==> src/rtl/config_shift_chain.sv <==
// -----------------------------------------------------------------------------
// config_shift_chain
//
// Per-tile configuration shift chain. Each enabled clock shifts DIN_W bits into
// a WIDTH-bit staging register. A word counter tracks how full the frame is.
// The staged frame is copied into the shadow register (data_out) only on an
// explicit commit, so the tile fabric never sees a partially shifted frame.
// The top word of the staging register is forwarded on chain_out so that tiles
// can be daisy-chained.
//
// Optional build macro: CONFIG_READBACK_EN
//   When defined, this adds a 'readback' input. A readback reloads the staging
//   register from data_out and marks the frame full, so the active
//   configuration can be shifted out on chain_out.
//
// Ports:
//   clock       rising-edge clock
//   nreset      synchronous reset, active-low
//   enable      shift one word this cycle
//   data_in     incoming configuration word (DIN_W bits)
//   commit      copy staged frame to data_out (only when full)
//   readback    (CONFIG_READBACK_EN only) reload staging reg from data_out
//   data_out    active (shadow) configuration, WIDTH bits
//   chain_out   top word of staging register, feeds the next tile
//   count       words shifted in the current frame
//   full        count == NWORDS
//   loaded      at least one successful commit since reset
//   overflow    sticky: enable seen while full
//   commit_err  sticky: commit seen while not full
// -----------------------------------------------------------------------------
module config_shift_chain #(
    parameter int WIDTH  = 146,
    parameter int DIN_W  = 1,
    localparam int NWORDS = WIDTH / DIN_W,
    localparam int CW     = $clog2(NWORDS + 1)
) (
    input  logic             clock,
    input  logic             nreset,
    input  logic             enable,
    input  logic [DIN_W-1:0] data_in,
    input  logic             commit,
`ifdef CONFIG_READBACK_EN
    input  logic             readback,
`endif
    output logic [WIDTH-1:0] data_out,
    output logic [DIN_W-1:0] chain_out,
    output logic [CW-1:0]    count,
    output logic             full,
    output logic             loaded,
    output logic             overflow,
    output logic             commit_err
);

    localparam logic [CW-1:0] NWORDS_C = CW'(NWORDS);
    localparam logic [CW-1:0] ONE_C    = CW'(1);
    localparam logic [CW-1:0] ZERO_C   = CW'(0);

    // A frame must hold a whole number of words.
    if (WIDTH % DIN_W != 0) begin : g_width_check
        $error("config_shift_chain: WIDTH must be a multiple of DIN_W");
    end

    logic [WIDTH-1:0] sr_r;
    logic [WIDTH-1:0] sr_n_s;
    logic [WIDTH-1:0] shifted_s;
    logic [WIDTH-1:0] data_out_r;
    logic [WIDTH-1:0] data_out_n_s;
    logic [CW-1:0]    count_r;
    logic [CW-1:0]    count_n_s;
    logic             full_r;
    logic             loaded_r;
    logic             loaded_n_s;
    logic             overflow_r;
    logic             overflow_n_s;
    logic             commit_err_r;
    logic             commit_err_n_s;

    // When one word spans the whole frame the shift degenerates to a load.
    if (DIN_W == WIDTH) begin : g_whole
        assign shifted_s = data_in;
    end else begin : g_part
        assign shifted_s = {sr_r[WIDTH-DIN_W-1:0], data_in};
    end

    // Next-state decode for staging register, counter, shadow and flags.
    always_comb begin
        sr_n_s         = sr_r;
        count_n_s      = count_r;
        data_out_n_s   = data_out_r;
        loaded_n_s     = loaded_r;
        overflow_n_s   = overflow_r;
        commit_err_n_s = commit_err_r;
`ifdef CONFIG_READBACK_EN
        if (readback) begin
            // Readback wins over commit and enable; no flags are touched.
            sr_n_s    = data_out_r;
            count_n_s = NWORDS_C;
        end else begin
`endif
            if (enable) begin
                sr_n_s = shifted_s;
            end else begin
                sr_n_s = sr_r;
            end

            if (commit && full_r) begin
                // Shadow takes the pre-shift frame; a simultaneous word
                // becomes the first word of the next frame.
                data_out_n_s = sr_r;
                loaded_n_s   = 1'b1;
                count_n_s    = enable ? ONE_C : ZERO_C;
            end else if (commit) begin
                commit_err_n_s = 1'b1;
                count_n_s      = enable ? (count_r + ONE_C) : count_r;
            end else if (enable && full_r) begin
                // Pass-through shift on a full frame: count saturates.
                overflow_n_s = 1'b1;
                count_n_s    = count_r;
            end else if (enable) begin
                count_n_s = count_r + ONE_C;
            end else begin
                count_n_s = count_r;
            end
`ifdef CONFIG_READBACK_EN
        end
`endif
    end

    // State registers with synchronous active-low reset.
    always_ff @(posedge clock) begin
        if (!nreset) begin
            sr_r         <= {WIDTH{1'b0}};
            data_out_r   <= {WIDTH{1'b0}};
            count_r      <= ZERO_C;
            full_r       <= 1'b0;
            loaded_r     <= 1'b0;
            overflow_r   <= 1'b0;
            commit_err_r <= 1'b0;
        end else begin
            sr_r         <= sr_n_s;
            data_out_r   <= data_out_n_s;
            count_r      <= count_n_s;
            full_r       <= (count_n_s == NWORDS_C);
            loaded_r     <= loaded_n_s;
            overflow_r   <= overflow_n_s;
            commit_err_r <= commit_err_n_s;
        end
    end

    assign data_out   = data_out_r;
    assign chain_out  = sr_r[WIDTH-1 -: DIN_W];
    assign count      = count_r;
    assign full       = full_r;
    assign loaded     = loaded_r;
    assign overflow   = overflow_r;
    assign commit_err = commit_err_r;

endmodule

==> config.mk <==
export PLATFORM = asap7
export DESIGN_NAME = config_shift_chain
export DESIGN_NICKNAME = d
export VERILOG_FILES = /design/src/rtl/config_shift_chain.sv
export SDC_FILE = /design/constraint.sdc
export NUM_CORES = 1
export LEC_CHECK = 0
export BUFFER_PORTS_ARGS = -buffer_cell BUFx2_ASAP7_75t_R
export CELL_PAD_IN_SITES_DETAIL_PLACEMENT = 0
export CELL_PAD_IN_SITES_GLOBAL_PLACEMENT = 1
export CORE_ASPECT_RATIO = 0.5
export CORE_MARGIN = 1
export CORE_UTILIZATION = 42
export CORNER = TC
export DETAILED_ROUTE_END_ITERATION = 10
export PLACE_DENSITY_LB_ADDON = 0.1
export SYNTH_ARGS = -nofsm -noshare
export SYNTH_HDL_FRONTEND = slang
export SYNTH_SLANG_ARGS = --single-unit
==> constraint.sdc <==
# times in ps, capacitances in fF
create_clock -name clock -period 230 [get_ports clock]
set_clock_uncertainty 10 [all_clocks]
set_input_delay 0 -clock clock [delete_from_list [all_inputs] [get_ports clock]]
set_output_delay 0 -clock clock [all_outputs]
set_load 1 [all_outputs]
==> flow_summary.toml, run 1 <==
[synthesis]
yosys-top-cells-count = "INVx1 (308), DFFHQNx1 (304), OA211x2 (292)"
yosysWarnings = 1
synth_top_area_cell = "DFFHQNx1"
avgSynthCellArea_um2 = 0.129
ys_seq_elements = 304
synthCells = 1366
synthArstFlopShare_pct = 0
netlist_area_um2 = 176
yosysMostFrequentCell = "INVx1"
synth.distinct_cells = 24
ys_seq_area_share_pct = 50.5
netlist_top_cells_area = "DFFHQNx1 (50%), OA211x2 (19%), AO21x1 (7.7%), INVx1 (7.7%), NAND2x1 (7.4%)"
synth-main-ff-cell = "DFFHQNx1"
synth_nets = 1371
synth_top_area_share_pct = 50.5

[worst_setup_path]
cpMaxStageDelayCell = "DFFHQNx1"
cp_max_fo = 5
critPathKind = "register to register"
crit_chain = "BUFx3, BUFx6f, AND4x1, OR3x1, AND4x1, AND5x2"
crit_required_ps = 296
end_kind = "register"
slowest_delay_ps = 63
path_common_cell = "AND4x1"
crit_arrival_ps = 314
cp-start-kind = "register"

[power]
report.power.total_uw = 2960
seqPwrFrac_pct = 55.8
switching_share_pct = 22.9
pwr-share-comb_pct = 7.3
intPower_uw = 2280
p_leak_uw = 0.229
ir_drop_mv = 5.71
clkPwrFrac_pct = 36.9
p_per_area_mw_per_mm2 = 14300
power.switching_uw = 678

[timing]
fin_crit_sh_pct = 108
slew_headroom_pct = 57.5
clock.fmax_mhz = 4030
tightest_slew_ps = 136
final.setup.tns_ps = -709
setup_viol = 113
slew_violations = 0
worst_slack_ps = -17.8
post-route-min-period_ps = 248
hold_viol = 0
rsz0062_at_grt = "yes"
hold_slack_ps = 6.91

[worst_hold_path]
hold_class = "primary input to register"

[global_route]
grt_overflow = 0
grt_max_degree = 78
grt_pass1_vias = 11200
grt_usage_pct = 7.86
grt_pass1_wl_um = 5380

[floorplanning]
row_count = 53
core_area_um2 = 413
die_w_um = 30.9
start_util_pct = 42.5
die_area_um2 = 509
die_y_um = 16.5
pin_count = 164

[clocking]
cts-buffers-inserted = 16
clk_path_buf_depth = 3
cts_root_buf = "BUFx8"
cts_tree = "built"
path_clk_slew_ps = 18
clk_latency_ps = 86
cts.sinks = 304
htree_levels = 1

[drt]
drcViolationCount = 0
ant_nets = 0
viasPerCell = 7.15
routedWlPerCell_um = 2.15
dr.pass1.iters = 4
drt_wl_total_um = 3640
drtIter0Drc = 413
dr_total_vias = 12100

[finish]
area_growth_pct = 18.0
n_fill_cell = 2172
final_nets = 1558
drive_gt1_share_pct = 39.9
final_util_pct = 50.1
n_antenna_cell = 0

[placement]
hpwlAfterDp_um = 2170
gp_congestion = 0.528
io_buffers = 163
place_ws_ps = -19.2

[status]
status = "finished, violations left"
violations = "setup timing"

[flow_run]
maxCapViolCount = 0
## stage by stage
stage                     instances  area, µm²
final                          1696        207
after global routing           1696        207
after floorplan                1366        176
after detailed placement       1601        189
after global placement         1601        189
after CTS                      1650        198
## sequential cells by signal, indices dropped and copies added, names as in the netlist
register	flops
overflow	1
data_out	146
commit_err	1
loaded	1
count	8
sr_r	146
full	1
## final cells by class
cell class | count | area [µm²] | area share [%]
clock buffer | 28 | 6.39 | 3.08
inverter | 309 | 13.6 | 6.58
multi-input combinational | 638 | 65.3 | 31.5
sequential | 304 | 88.6 | 42.8
tap | 133 | 3.88 | 1.87
timing repair buffer | 284 | 29.4 | 14.2
## routing by layer
metal  routed length [µm]  share of wire [%]  global-route usage (%)  up-vias
M1                      -                  -                       -     4838
M2                   1510                 42                    17.7     6612
M3                   1780                 49                    17.0      526
M4                    213                5.9                    1.71      157
M5                    132                3.6                    1.58        0
M6                      0                  0                       0        0
M7                      0                  0                       0        -
## power groups by stage
stage	sequential (µW)	clock, µW	combinational [µW]
floorplan	1700	0	183
global placement	1710	0	203
detailed placement	1710	0	203
CTS	1650	1110	213
global route	1650	1150	228
finish	1650	1090	215
## critical path, delay by kind of cell (launching register included)
kind | cells | cell delay (ps)
buffers and inverters | 2 | 46
and+or+nand+nor | 4 | 117
DFF | 1 | 63
## placed cells by master (no fill, tap or decap), drive strengths merged
cell and count:
AOI22 1, AO22 1, OR4 2, AOI21 3, BUF 312, XNOR2 2, AND4 3, AO32 1
NAND2 150, NOR2 4, AND2 6, OA21 2, OR5 1, AO21 154, AND5 2, AND3 5
OR3 9, OA211 292, INV 309, DFFHQN 304
## what timing repair did
item,4_1_cts,5_1_grt
gates cloned,1,21
endpoints found under the hold margin,100,0
endpoints found under the setup margin,62,112
setup buffers,9,25
hold buffers,12,0
pin swaps,6,14
gates resized for setup,13,95
## logic make-up (layout without fill, tap and decap cells)
family / Yosys count / after routing / share of synthesized area (%)
buffers and inverters: 425 / 621 / 12.6
XOR/XNOR: 2 / 2 / 0.191
flip-flops: 304 / 304 / 50.5
AO/OA/AOI/OAI: 454 / 454 / 27.6
AND/OR/NAND/NOR: 181 / 182 / 9.20
## final timing paths
path	startpoint	to	slack, ps	cells past startpoint
setup / recovery	full	full	-18	6
hold / removal	data_in	sr_r[0]	7	6
setup reg to reg	full	full	-18	6
hold reg to reg	loaded	loaded	44	1
No activity file was read; power rests on OpenSTA's default activity.
==> inputs of run 2 (changes only) <==
--- a/config.mk
+++ b/config.mk
@@ -10,8 +10,9 @@
 export CELL_PAD_IN_SITES_GLOBAL_PLACEMENT = 1
 export CORE_ASPECT_RATIO = 0.5
 export CORE_MARGIN = 1
-export CORE_UTILIZATION = 42
+export CORE_UTILIZATION = 30
 export CORNER = TC
+export CTS_BUF_LIST = BUFx8_ASAP7_75t_R
 export DETAILED_ROUTE_END_ITERATION = 10
 export PLACE_DENSITY_LB_ADDON = 0.1
 export SYNTH_ARGS = -nofsm -noshare
==> run 2 against run 1 <==
  * The run still ends with setup timing unresolved
  * Final cell count grew 1.4%
  * Non-clock buffer count shrank 33
  * Utilization is 15 points lower
  * Global-route usage is 1.4 points lower
  * Clock power rose by 17%
  * Fmax is 0.67% higher
  * Critical path depth shrank 2
  * First-iteration DRC count decreased by 27%
  * Via count is 0.72% lower
  * Wire length rose by 6.5%
  * Sequential share of layout area is 0.19 points higher
  * Sequential cell count unchanged
  * Critical path type unchanged
  * Critical endpoint unchanged
==> flow_summary.toml, run 2 (same netlist as run 1, synthesis figures left out) <==
[finish]
drive_gt1_share_pct = 39.2
final_nets = 1545
n_antenna_cell = 0
final_cell_mix = "INVx1 (313), DFFHQNx1 (304), OA211x2 (292)"
layout_commonest_cell = "INVx1"
n_fill_cell = 2880
area_growth_pct = 17.4

[worst_setup_path]
crit_required_ps = 293
r2r_slack_ps = -16
rr_startpoint = "count[1]"
cp-start-kind = "register"
end_kind = "register"
startpoint = "count[1]"
crit_arrival_ps = 309
critPathKind = "register to register"
cp_max_fo = 6

[placement]
gp_congestion = 0.520
place_ws_ps = -17.7
hpwlAfterDp_um = 2250
io_buffers = 163

[drt]
drt_wl_total_um = 3880
viasPerCell = 7.00
routedWlPerCell_um = 2.25
wl_m3_um = 1880
m2_length_um = 1620
dr_total_vias = 12000
ant_nets = 0
dr.pass1.iters = 4
drcViolationCount = 0
m4_length_um = 226
drtIter0Drc = 300

[power]
p_per_area_mw_per_mm2 = 15200
ir_drop_mv = 4.67
report.power.total_uw = 3140
p_leak_uw = 0.220

[floorplanning]
core_area_um2 = 581
die_w_um = 36.2
row_count = 63
die_y_um = 19.1
die_area_um2 = 692
start_util_pct = 30.2
pin_count = 164

[clocking]
path_clk_slew_ps = 16
cts_tree = "built"
clk_latency_ps = 84
cts-buffers-inserted = 37
htree_levels = 2
cts.sinks = 304
clk_path_buf_depth = 3
cts_root_buf = "BUFx8"

[global_route]
grt_usage_pct = 6.46
grt_max_degree = 85
grt_overflow = 0
grt_pass1_vias = 11300
grt_pass1_wl_um = 5840

[timing]
worst_slack_ps = -16.2
fin_crit_sh_pct = 107
clock.fmax_mhz = 4060
post-route-min-period_ps = 246
slew_headroom_pct = 50.3
setup_viol = 44
hold_slack_ps = 2.27
slew_violations = 0
tightest_slew_ps = 159
rsz0062_at_grt = "yes"
hold_viol = 0

[flow_run]
maxCapViolCount = 0

[worst_hold_path]
min_from = "commit"
hold_class = "primary input to register"

[status]
violations = "setup timing"
status = "finished, violations left"
-- run 2: through the flow --
stage,util [%],instances,cell area [µm²],TNS [ps]
3_5_place_dp,32.6,1616,189,-1184
6_report,35.5,1720,206,-131
5_1_grt,35.5,1720,206,-543
3_3_place_gp,32.6,1616,189,-1145
2_1_floorplan,-,1366,176,-30.3
4_1_cts,34.8,1705,202,-9.86
-- run 2: per-layer routing --
| layer | global-route usage (%) | part of all wire, % | vias up |
|---|---|---|---|
| M1 | - | - | 4822 |
| M3 | 13.3 | 48 | 460 |
| M4 | 1.97 | 5.8 | 197 |
| M7 | 0 | 0 | - |
| M6 | 0 | 0 | 0 |
| M2 | 14.4 | 42 | 6567 |
| M5 | 1.80 | 4.0 | 0 |
-- run 2: timing repair --
item	in CTS	in global routing
endpoints found under the hold margin	55	0
endpoints found under the setup margin	142	115
hold buffers	13	0
setup buffers	12	3
cloned	3	13
resized for setup	21	41
pin swaps	3	14
-- run 2: cell type report --
type,instances,area [µm²],area share (%)
multi-input cells,637,65.3,31.6
repair buffers,251,25.2,12.2
inverters,309,13.6,6.61
clock buffers,47,8.22,3.99
well taps,158,4.61,2.23
clock inverters,14,0.729,0.353
flip-flops and latches,304,88.6,43.0
-- run 2: path summary, 6_finish.rpt --
kind	endpoint	cells past startpoint
worst max register to register	full	4
worst min register to register	loaded	1
worst min-delay path	count[0]	6
worst max-delay path	full	4
-- run 2: where the power goes --
part	switching, µW	internal (µW)
clock	570	702
sequential	34.1	1620
combinational	116	92.5
-- run 2: critical path, cell delays in order (launching register included) --
cell      delay, ps
DFFHQNx1         65
OR4x1            59
OR4x1            48
XNOR2x1          18
AND5x2           34
==> inputs of run 3 (changes only) <==
--- a/config.mk
+++ b/config.mk
@@ -15,6 +15,7 @@
 export CTS_BUF_LIST = BUFx8_ASAP7_75t_R
 export DETAILED_ROUTE_END_ITERATION = 10
 export PLACE_DENSITY_LB_ADDON = 0.1
+export REMOVE_ABC_BUFFERS = 1
 export SYNTH_ARGS = -nofsm -noshare
 export SYNTH_HDL_FRONTEND = slang
 export SYNTH_SLANG_ARGS = --single-unit
==> run 3 against run 2 <==
  * The flow still finishes with violations (setup timing)
  * Wire length grew 0.93%
  * Worst hold slack improved by 6.0 ps
  * Fmax is 0.60% higher
  * Clock power fell by 4%
  * Total power is 1.5% lower
  * First-iteration DRC count down 7.0%
  * Combinational power increased by 3%
  * Global-route usage is 0.24 points higher
  * Setup slack gained 1.5 ps
  * Largest power group unchanged
==> flow_summary.toml, run 3 (same netlist as run 1, synthesis figures left out) <==
[drt]
drt_wl_total_um = 3910
dr_total_vias = 12200
viasPerCell = 7.04
dr.pass1.iters = 4
drtIter0Drc = 279
drcViolationCount = 0
routedWlPerCell_um = 2.27
ant_nets = 0

[power]
p_per_area_mw_per_mm2 = 15000
switching_share_pct = 23.4
intPower_uw = 2370
p_leak_uw = 0.217
seqPwrFrac_pct = 53.6
ir_drop_mv = 4.64
pwr-share-comb_pct = 7.0
power.switching_uw = 723
clkPwrFrac_pct = 39.5

[timing]
hold_slack_ps = 8.28
tightest_slew_ps = 207
fin_crit_sh_pct = 106
post-route-min-period_ps = 245
slew_violations = 0
worst_slack_ps = -14.7
setup_viol = 149
slew_headroom_pct = 35.2
clock.fmax_mhz = 4090
final.setup.tns_ps = -1459
hold_viol = 0
rsz0062_at_grt = "yes"

[worst_setup_path]
critPathKind = "register to register"
crit_required_ps = 295
crit_arrival_ps = 309
end_kind = "register"
cp-start-kind = "register"
cp_max_fo = 12

[global_route]
grt_pass1_vias = 11400
grt_pass1_wl_um = 6010
grt_overflow = 0
grt_usage_pct = 6.70
grt_max_degree = 107

[clocking]
cts_root_buf = "BUFx8"
clk_latency_ps = 83
cts-buffers-inserted = 36
clk_path_buf_depth = 3
htree_levels = 2
cts_tree = "built"
path_clk_slew_ps = 16
cts.sinks = 304

[finish]
layout_commonest_cell = "INVx1"
area_growth_pct = 17.0
final_cell_mix = "INVx1 (318), DFFHQNx1 (304), OA211x2 (292)"
stdcell_count = 1725
n_antenna_cell = 0
drive_gt1_share_pct = 39.1
final_nets = 1547

[floorplanning]
pin_count = 164
die_w_um = 36.2
start_util_pct = 30.2
core_area_um2 = 581
row_count = 63
die_y_um = 19.1
die_area_um2 = 692

[placement]
io_buffers = 163
hpwlAfterDp_um = 2420
placed_cells = 1635
gp_congestion = 0.518
place_ws_ps = -23.4

[worst_hold_path]
hold_class = "primary input to register"

[status]
violations = "setup timing"
status = "finished, violations left"

[flow_run]
maxCapViolCount = 0
[run 3: cell types whose count changed in the layout (fill, tap and decap cells not counted), sizes merged]
cell	change
BUF	-1
INV	+6
[run 3: path summary, 6_finish.rpt]
path	depth (start not counted)	endpoint	slack [ps]	from
hold reg to reg	1	loaded	45	loaded
setup / recovery	7	data_out[49]	-15	full
setup reg to reg	7	data_out[49]	-15	full
hold / removal	6	sr_r[0]	8	data_in
[run 3: worst max-delay path: stages, from the launching register on]
cell,delay [ps]
DFFHQNx1,56
BUFx3,24
INVx4,9
BUFx6f,21
BUFx12f,22
BUFx12f,25
AO21x1,21
OA211x2,35
[run 3: per-layer routing]
metal / GRT usage [%] / vias to the layer above / part of all wire [%] / routed length (µm)
M7: 0 / - / 0 / 0
M6: 0 / 0 / 0 / 0
M5: 1.77 / 0 / 4.0 / 156
M4: 1.67 / 197 / 5.2 / 205
M3: 13.5 / 462 / 47 / 1850
M2: 15.7 / 6664 / 43 / 1700
M1: - / 4829 / - / -
[run 3: final cells by class]
class,instances,area [µm²]
fill,2871,376
sequential,304,88.6
multi-input combinational,637,65.4
timing repair buffer,254,24.8
inverter,309,13.6
clock buffer,43,7.52
tap,158,4.61
clock inverter,20,0.991
[run 3: what timing repair did]
action / CTS / global route
pin swaps: 7 / 3
hold buffers: 10 / 0
gates resized for setup: 32 / 31
endpoints found under the setup margin: 150 / 157
endpoints found under the hold margin: 29 / 0
setup buffers: 7 / 3
cloned: 4 / 3
[run 3: through the flow]
stage	cell area [µm²]	utilization, %	total power (µW)
global route	206	35.4	3190
CTS	204	35.0	3120
global placement	191	32.9	1920
detailed placement	191	32.9	1920
finish	206	35.4	3090
floorplan	167	-	1820
[run 3: power groups by stage]
| stage | sequential, µW | clock, µW | combinational (µW) |
|---|---|---|---|
| after global placement | 1710 | 0 | 210 |
| after detailed placement | 1710 | 0 | 211 |
| final | 1660 | 1220 | 216 |
| after CTS | 1660 | 1250 | 216 |
| after global routing | 1660 | 1300 | 231 |
| after floorplan | 1700 | 0 | 117 |
